**config.mk**
```make
export PLATFORM = ihp-sg13g2
export DESIGN_NAME = maxpool_relu_2
export DESIGN_NICKNAME = d
export VERILOG_FILES = /design/src/rtl/cnn_pkg.sv /design/src/rtl/maxpool_lane.sv /design/src/rtl/maxpool_relu_2.sv
export SDC_FILE = /design/constraint.sdc
export NUM_CORES = 1
export LEC_CHECK = 0
export ABC_AREA = 1
export BUFFER_PORTS_ARGS = -buffer_cell sg13g2_buf_4
export CAP_MARGIN = 30
export CORE_MARGIN = 20
export CORE_UTILIZATION = 52
export DETAILED_ROUTE_END_ITERATION = 16
export PLACE_DENSITY = 0.72
export SYNTH_ARGS = -nofsm -noshare
export SYNTH_HDL_FRONTEND = slang
export SYNTH_SLANG_ARGS = --single-unit
```
**constraint.sdc**
```tcl
create_clock -name clk -period 3.6 [get_ports clk]
set_input_delay 0.18 -clock clk [delete_from_list [all_inputs] [get_ports clk]]
set_output_delay 0.18 -clock clk [all_outputs]
set_load 0.02 [all_outputs]
```
**src/rtl/cnn_pkg.sv**
```systemverilog
// Shared constants and helpers for the MNIST CNN pipeline.
// relu_sat is used by both pooling stages.
package cnn_pkg;

  localparam int CONV2_OUT_W = 8;
  localparam int CONV2_OUT_H = 8;
  localparam int CONV2_DW    = 14;
  localparam int POOL2_DW    = 12;

  typedef struct packed {
    logic load_h;
    logic wr_lb;
    logic emit;
  } lane_ctl_t;

  function automatic logic signed [31:0] relu_sat(
    input logic signed [31:0] x,
    input int                 dw_out
  );
    logic signed [31:0] lim;
    lim = (32'sd1 <<< (dw_out - 1)) - 32'sd1;
    if (x < 0) return 32'sd0;
    if (x > lim) return lim;
    return x;
  endfunction

endpackage

```
**src/rtl/maxpool_lane.sv**
```systemverilog
// One channel of the 2x2 max pool: ReLU/saturate, horizontal pair,
// line buffer of pair maxima and the registered pooled output.
module maxpool_lane
  import cnn_pkg::*;
#(
  parameter int IN_W   = CONV2_OUT_W,
  parameter int DW_IN  = CONV2_DW,
  parameter int DW_OUT = POOL2_DW,
  parameter int LBW    = 2
) (
  input  logic                     clk,
  input  logic                     rst,
  input  lane_ctl_t                ctl,
  input  logic [LBW-1:0]           lb_idx,
  input  logic signed [DW_IN-1:0]  x,
  output logic signed [DW_OUT-1:0] y
);

  localparam int NLB = IN_W / 2;

  logic signed [DW_OUT-1:0] r;
  logic signed [DW_OUT-1:0] hmax;
  logic signed [DW_OUT-1:0] pmax;
  logic signed [DW_OUT-1:0] lb_rd;
  logic signed [DW_OUT-1:0] h_d;
  logic signed [DW_OUT-1:0] h_q;
  logic signed [DW_OUT-1:0] pool_d;
  logic signed [DW_OUT-1:0] pool_q;
  logic signed [DW_OUT-1:0] lb_q [NLB];

  always_comb begin
    r      = DW_OUT'(relu_sat(32'(x), DW_OUT));
    lb_rd  = lb_q[lb_idx];
    hmax   = (r > h_q) ? r : h_q;
    pmax   = (lb_rd > hmax) ? lb_rd : hmax;
    h_d    = ctl.load_h ? r : h_q;
    pool_d = ctl.emit ? pmax : pool_q;
  end

  always_ff @(posedge clk) begin
    if (rst) begin
      h_q    <= '0;
      pool_q <= '0;
    end else begin
      h_q    <= h_d;
      pool_q <= pool_d;
    end
  end

  // Rewritten on every even row, so it never needs clearing.
  always_ff @(posedge clk) begin
    if (!rst && ctl.wr_lb) begin
      lb_q[lb_idx] <= hmax;
    end
  end

  assign y = pool_q;

endmodule

```
**src/rtl/maxpool_relu_2.sv**
```systemverilog
// Second ReLU + 2x2/stride-2 max pool over three conv2 channels.
// Owns the raster counters and the output handshake flags.
module maxpool_relu_2
  import cnn_pkg::*;
#(
  parameter int IN_W   = CONV2_OUT_W,
  parameter int IN_H   = CONV2_OUT_H,
  parameter int DW_IN  = CONV2_DW,
  parameter int DW_OUT = POOL2_DW,
  localparam int OIW   = $clog2(IN_W * IN_H / 4)
) (
  input  logic                     clk,
  input  logic                     rst,
  input  logic                     valid_in,
  input  logic signed [DW_IN-1:0]  conv_in_1,
  input  logic signed [DW_IN-1:0]  conv_in_2,
  input  logic signed [DW_IN-1:0]  conv_in_3,
  output logic signed [DW_OUT-1:0] pool_out_1,
  output logic signed [DW_OUT-1:0] pool_out_2,
  output logic signed [DW_OUT-1:0] pool_out_3,
  output logic                     valid_out,
  output logic [OIW-1:0]           out_idx,
  output logic                     frame_done
);

  localparam int CW  = $clog2(IN_W);
  localparam int RW  = $clog2(IN_H);
  localparam int LBW = (IN_W > 2) ? $clog2(IN_W / 2) : 1;

  logic [CW-1:0]  col_d;
  logic [CW-1:0]  col_q;
  logic [RW-1:0]  row_d;
  logic [RW-1:0]  row_q;
  logic           col_last;
  logic           row_last;
  lane_ctl_t      ctl;
  logic [LBW-1:0] lb_idx;
  logic           valid_out_d;
  logic           valid_out_q;
  logic           frame_done_d;
  logic           frame_done_q;
  logic [OIW-1:0] out_idx_d;
  logic [OIW-1:0] out_idx_q;

  always_comb begin
    col_last   = (col_q == CW'(IN_W - 1));
    row_last   = (row_q == RW'(IN_H - 1));
    ctl        = '0;
    ctl.load_h = valid_in & ~col_q[0];
    ctl.wr_lb  = valid_in & col_q[0] & ~row_q[0];
    ctl.emit   = valid_in & col_q[0] & row_q[0];
    lb_idx     = LBW'(col_q >> 1);

    col_d = col_q;
    row_d = row_q;
    if (valid_in) begin
      if (col_last) begin
        col_d = '0;
        row_d = row_last ? '0 : row_q + 1'b1;
      end else begin
        col_d = col_q + 1'b1;
      end
    end

    valid_out_d  = ctl.emit;
    frame_done_d = ctl.emit & col_last & row_last;
    out_idx_d    = out_idx_q;
    if (ctl.emit) begin
      out_idx_d = OIW'(int'(row_q >> 1) * (IN_W / 2)
                       + int'(col_q >> 1));
    end
  end

  always_ff @(posedge clk) begin
    if (rst) begin
      col_q        <= '0;
      row_q        <= '0;
      valid_out_q  <= 1'b0;
      frame_done_q <= 1'b0;
      out_idx_q    <= '0;
    end else begin
      col_q        <= col_d;
      row_q        <= row_d;
      valid_out_q  <= valid_out_d;
      frame_done_q <= frame_done_d;
      out_idx_q    <= out_idx_d;
    end
  end

  maxpool_lane #(
    .IN_W  (IN_W),
    .DW_IN (DW_IN),
    .DW_OUT(DW_OUT),
    .LBW   (LBW)
  ) u_lane_1 (
    .clk   (clk),
    .rst   (rst),
    .ctl   (ctl),
    .lb_idx(lb_idx),
    .x     (conv_in_1),
    .y     (pool_out_1)
  );

  maxpool_lane #(
    .IN_W  (IN_W),
    .DW_IN (DW_IN),
    .DW_OUT(DW_OUT),
    .LBW   (LBW)
  ) u_lane_2 (
    .clk   (clk),
    .rst   (rst),
    .ctl   (ctl),
    .lb_idx(lb_idx),
    .x     (conv_in_2),
    .y     (pool_out_2)
  );

  maxpool_lane #(
    .IN_W  (IN_W),
    .DW_IN (DW_IN),
    .DW_OUT(DW_OUT),
    .LBW   (LBW)
  ) u_lane_3 (
    .clk   (clk),
    .rst   (rst),
    .ctl   (ctl),
    .lb_idx(lb_idx),
    .x     (conv_in_3),
    .y     (pool_out_3)
  );

  assign valid_out  = valid_out_q;
  assign frame_done = frame_done_q;
  assign out_idx    = out_idx_q;

endmodule

```
# Yosys cells after proc, flatten, opt, wreduce, memory -nomap -nowiden
# Memory sizes are Yosys's and may differ from the RTL's. A register that Yosys moved wholly into a read port is not among the register bits.
# Index checks and enable logic that the tools add are counted.
[classes]
reduce_logical = 3
addsub = 3
magnitude_cmp = 12
muxes = 37
bitwise_logic = 8
eq_ne = 2
[op_table]
columns = ["cell", "count"]
rows = [
  ["two-way mux 12 bit", 18],
  ["greater-than comparator 12 bit", 6],
  ["greater-than comparator 14 x 12 -> 1 bit, second input constant", 3],
  ["less-than comparator 14 x 1 -> 1 bit, second input constant", 3],
  ["two-way mux 2 bit", 6],
  ["two-way mux 1 bit", 11],
  ["adder 3 x 1 -> 3 bit, second input constant", 2],
  ["bitwise AND 1 bit", 6],
  ["== test 3 bit, second input constant", 2],
  ["two-way mux 3 bit", 2],
  ["adder 4 x 2 -> 4 bit", 1],
  ["inverter 1 bit", 2],
  ["AND reduction 2 bit", 1],
  ["logical AND 1 bit", 1],
  ["zero test 1 bit", 1],
]
[word_totals]
reg_bits = 84
mem_bits_rw = 144
n_memories = 3
in_bits = 45
[memory_table]
columns = ["memory", "words", "word_bits", "read_ports", "rd_clocked_by_memory_dff", "write_ports", "line", "rtl"]
rows = [
  ["u_lane_1.lb_q", 4, 12, 1, 1, 1, "maxpool_lane.sv:29", "logic signed [DW_OUT-1:0] lb_q [NLB];"],
  ["u_lane_2.lb_q", 4, 12, 1, 1, 1, "maxpool_lane.sv:29", ""],
  ["u_lane_3.lb_q", 4, 12, 1, 1, 1, "maxpool_lane.sv:29", ""],
]

# Longest topological paths before layout
[depth]
depth_word = 9
mapped_depth = 33
ltp_nobuf = 31

# Cells and area by module
# Synthesis repeated with hierarchy kept, for this count alone.
[hier_totals]
cells_unflattened = 1562
hier_area_um2 = 21627.8
[by_module_without_submodules]
columns = ["mod", "seq_area_each_um2", "cells_each", "area_each_um2", "instances"]
rows = [
  ["maxpool_lane at u_lane_2 ...", 3233.3, 496, 6837.9, 2],
  ["maxpool_lane at u_lane_1", 3233.3, 512, 6995.8, 1],
  ["maxpool_relu_2", 587.9, 58, 956.2, 1],
]

# Worst setup path before layout
# Ideal clock, no wire load.
[synth_path]
kind = "in2reg"
from = "in conv_in_1[12]"
to = "reg u_lane_1.pool_q[10], in the netlist u_lane_1.y[10]"
slack_ns = 1.397
required_time_ns = 3.474
t_arrival_ns = 2.077
path_buffers = 2
stages = 22
path_cell_list = "nor2_2 -> inv_4 -> o21ai_1 -> inv_1 -> o21ai_1 -> nor2_1 -> o21ai_1 -> nand4_1 -> nand2_2 -> nand2_2 -> buf_4 -> o21ai_1 -> o21ai_1 -> nor2_1 -> nand2_1 -> nor2_2 -> nand4_1 -> nand2_2 -> buf_4 -> nand2_1 -> nand3_1 -> a21oi_1"
[synth_via]
elab_chain_cells = 9
[synth_lines]
columns = ["element", "line", "rtl"]
rows = [
  ["start: declaration", "maxpool_relu_2.sv:15", "input logic signed [DW_IN-1:0] conv_in_1,"],
  ["greater-than comparator 14 x 12 -> 1 bit", "cnn_pkg.sv:23", "if (x > lim) return lim;"],
  ["two-way mux 1 bit (2 in a row)", "cnn_pkg.sv:23", ""],
  ["two-way mux 12 bit", "cnn_pkg.sv:24", "return x;"],
  ["two-way mux 12 bit *", "cnn_pkg.sv:23", ""],
  ["greater-than comparator 12 bit", "maxpool_lane.sv:34", "hmax = (r > h_q) ? r : h_q;"],
  ["two-way mux 12 bit *", "maxpool_lane.sv:34", ""],
  ["greater-than comparator 12 bit", "maxpool_lane.sv:35", "pmax = (lb_rd > hmax) ? lb_rd : hmax;"],
  ["two-way mux 12 bit *", "maxpool_lane.sv:35", ""],
  ["end signal: assignment", "maxpool_lane.sv:46", "pool_q <= pool_d;"],
  ["end: declaration", "maxpool_lane.sv:28", "logic signed [DW_OUT-1:0] pool_q;"],
]
# Every way passes the cells marked *; elsewhere a longest branch is shown, timed or not. The select of a mux whose other input is x is not followed.
# A chain may end at the register's enable or synchronous reset.

# Worst setup path in the final report
[layout_path]
from = "in conv_in_2[13]"
to = "reg u_lane_2.pool_q[7], in the netlist u_lane_2.y[7]"
[layout_via]
elab_chain_cells = 9
[layout_lines]
columns = ["element", "line", "rtl"]
rows = [
  ["start: declaration", "maxpool_relu_2.sv:16", "input logic signed [DW_IN-1:0] conv_in_2,"],
  ["greater-than comparator 14 x 12 -> 1 bit", "cnn_pkg.sv:23", ""],
  ["two-way mux 1 bit (2 in a row)", "cnn_pkg.sv:23", ""],
  ["two-way mux 12 bit", "cnn_pkg.sv:24", ""],
  ["two-way mux 12 bit *", "cnn_pkg.sv:23", ""],
  ["greater-than comparator 12 bit", "maxpool_lane.sv:34", ""],
  ["two-way mux 12 bit *", "maxpool_lane.sv:34", ""],
  ["greater-than comparator 12 bit", "maxpool_lane.sv:35", ""],
  ["two-way mux 12 bit *", "maxpool_lane.sv:35", ""],
  ["end signal: assignment", "maxpool_lane.sv:46", ""],
  ["end: declaration", "maxpool_lane.sv:28", ""],
]
# Marked as above.

==> flow_summary.json <==
{
  "dpl.hpwl_mm": 33.4,
  "rsz0062_at_grt": "no",
  "grt_pass1_wl_mm": 68.5,
  "core_area_um2": 40800,
  "wl_mm": 42.2,
  "timing.final.crit_share_pct": 85.1,
  "clockBufferDepth": 3,
  "synth_seq_cells": 212,
  "synth_cell_types": 28,
  "regArea_um2": 10400,
  "fin_nets": 1998,
  "rr_worst_depth": 19,
  "antenna_left": 0,
  "p_leak_nw": 1060,
  "start_kind": "input pin",
  "dr.pass1.iters": 5,
  "worstPathRequired_ns": 3.77,
  "max_freq_mhz": 326,
  "syn_area_um2": 21600,
  "die_area_um2": 59500,
  "synth_top_area_share_pct": 48.0,
  "synthCells": 1605,
  "slew_violations": 0,
  "hold_class": "input pin to flip-flop",
  "num-fill-cells": 2199,
  "viasPerCell": 5.62,
  "ys_top_cells_by_area": "dfrbpq_1 48%, a21oi_1 11%, nand2_1 11%",
  "grt_use_total_pct": 9.49,
  "grt_max_degree": 9,
  "io_buffers": 83,
  "clockRootBuffer": "buf_8",
  "cts_resized": 0,
  "antenna_cells": 0,
  "grt_pass1_vias": 11101,
  "finalWeightedCongestion": 0.488,
  "dieHeight_um": 244,
  "status": "finished clean",
  "cp.arrival_ns": 3.24,
  "route.detailed.drc": 0,
  "wl_metal3_mm": 19.2,
  "post-cts-setup-buffers": 0,
  "hold_depth": 2,
  "grt_overflow": 0,
  "crit_type": "input pin to flip-flop",
  "yosys.area.top_type": "dfrbpq_1",
  "maxCapViolCount": 0,
  "insertion_delay_ns": 0.31,
  "power_mw": 6.63,
  "setup_violations": 0,
  "tightest_slew_ns": 0.709,
  "mostFrequentLayoutCell": "nand2_1",
  "grt_antenna_before_repair": 0,
  "finalSetupTns_ns": 0,
  "multi_input_area_um2": 9630,
  "htreeDepth": 2,
  "io_pins": 87,
  "cts_buffers": 32,
  "slew_headroom_pct": 71.7,
  "wl_metal4_mm": 1.15,
  "min_period_ns": 3.07,
  "clk_pin_slew_ns": 0.03,
  "postCtsHoldBufs": 0,
  "syn_avg_cell_area_um2": 13.5,
  "worstHoldStart": "rst",
  "power_density_nw_per_um2": 256,
  "top_layer_used": "Metal5",
  "ir_worst_vdd_uv": 9780,
  "startpoint": "conv_in_2[13]",
  "ys_seq_area_share_pct": 48.0,
  "area_growth_pct": 19.5,
  "hold_viol_final": 0,
  "die_w_um": 244,
  "cts_tree": "built",
  "fin_worst_skew_ns": 0.0114,
  "start_util_pct": 53.1,
  "drt-metal2-wl_mm": 21.8,
  "yosys_warnings": 1,
  "routedWlPerCell_um": 21.6,
  "drive_gt1_share_pct": 7.53,
  "layout_common_cells": "319 x nand2_1, 264 x a21oi_1, 212 x dfrbpq_1, 212 x tiehi, 177 x nor2_1",
  "drv_fanout": 0,
  "cts_sinks": 212,
  "end_kind": "flip-flop",
  "nWellTaps": 0,
  "cp_max_fo": 8,
  "drt_iter0_markers": 515,
  "vias": 10985,
  "num_rows": 53
}
-- critical path, cell delays in order --
cell	delay (ns)
buf_4	0.06
inv_1	0.09
buf_1	0.19
o21ai_1	0.18
nand2_1	0.08
nand2b_1	0.07
nor3_1	0.10
o21ai_1	0.07
inv_1	0.06
nand4_1	0.30
buf_1	0.22
nand3_1	0.11
nand2_2	0.13
nand2_1	0.06
nand2_1	0.08
nor2_1	0.09
nand2_1	0.08
nor2_2	0.07
nand4_1	0.35
nand2_1	0.24
buf_1	0.20
nand2_1	0.09
nand3_1	0.06
a21oi_1	0.06
-- synth_stat cells --
cell type / instances
a21oi_2: 1
buf_4: 6
nand2_2: 19
o21ai_1: 99
nor3_1: 15
a22oi_1: 12
buf_2: 11
nor2_1: 177
xnor2_1: 2
xor2_1: 1
nand4_1: 6
inv_2: 2
inv_1: 142
a21oi_1: 264
and2_1: 3
nand3b_1: 3
nor2_2: 5
nor2b_1: 17
a21o_1: 11
nand2b_1: 32
tielo: 1
nand3_1: 157
dfrbpq_1: 212
nand2_1: 319
inv_4: 2
tiehi: 1
and4_1: 1
buf_1: 84
-- state kept, by name, summed over array words and instances (netlist names), named ones only --
signal,flops
u_lane_1.lb_q,44
u_lane_2.lb_q,44
u_lane_3.lb_q,44
u_lane_1.h_q,11
u_lane_1.y,11
u_lane_2.h_q,11
u_lane_2.y,11
u_lane_3.h_q,11
u_lane_3.y,11
out_idx,4
col_q,3
row_q,3
frame_done,1
valid_out,1
-- report_power, final --
group          switching, mW  internal [mW]
combinational          0.690          0.392
clock                  0.677           1.23
sequential            0.0942           3.54
-- layer usage --
layer / vias up / global-route usage, %
Metal1: 5883 / -
Metal2: 4904 / 22.8
Metal3: 194 / 15.8
Metal4: 4 / 0.0814
Metal5: - / 0
-- final timing paths --
| check | to | slack, ns |
|---|---|---|
| min reg2reg | out_idx[0] | 0.29 |
| min | u_lane_3.y[10] | 0.06 |
| max reg2reg | u_lane_2.y[7] | 0.65 |
| max | u_lane_2.y[7] | 0.53 |
-- kinds of logic (layout without fill, tap and decap cells) --
| family | count (synthesis) | after routing | share of synthesized area, % |
|---|---|---|---|
| compound gates | 387 | 387 | 16.5 |
| xor+xnor | 3 | 3 | 0.201 |
| buf+inv | 247 | 382 | 7.42 |
| flops | 212 | 212 | 48.0 |
| other cells | 2 | 215 | 0.0671 |
| simple gates | 754 | 754 | 27.8 |
-- metrics by stage --
stage | cell area, um^2 | hold slack, ns | setup slack [ns] | std cells | utilization [%]
final | 25900 | 0.0640 | 0.535 | 1953 | 63.4
after global routing | 25900 | 0.0465 | 0.238 | 1953 | 63.4
after CTS | 25900 | 0.0444 | 0.611 | 1953 | 63.4
after detailed placement | 24500 | 0.292 | 0.285 | 1919 | 60.0
after global placement | 24500 | 0.289 | 0.339 | 1919 | 60.0
after floorplan | 23200 | 0.279 | 1.40 | 1818 | -
-- cell type report --
class / count / share of cell area (%)
Timing Repair Buffer: 202 / 8.01
Clock inverter: 1 / 0.0421
Inverter: 146 / 3.13
Tie cell: 215 / 6.03
Sequential cell: 212 / 40.2
Multi-Input combinational cell: 1144 / 37.3
Clock buffer: 33 / 5.37
No activity file was read; power rests on OpenSTA's default activity.
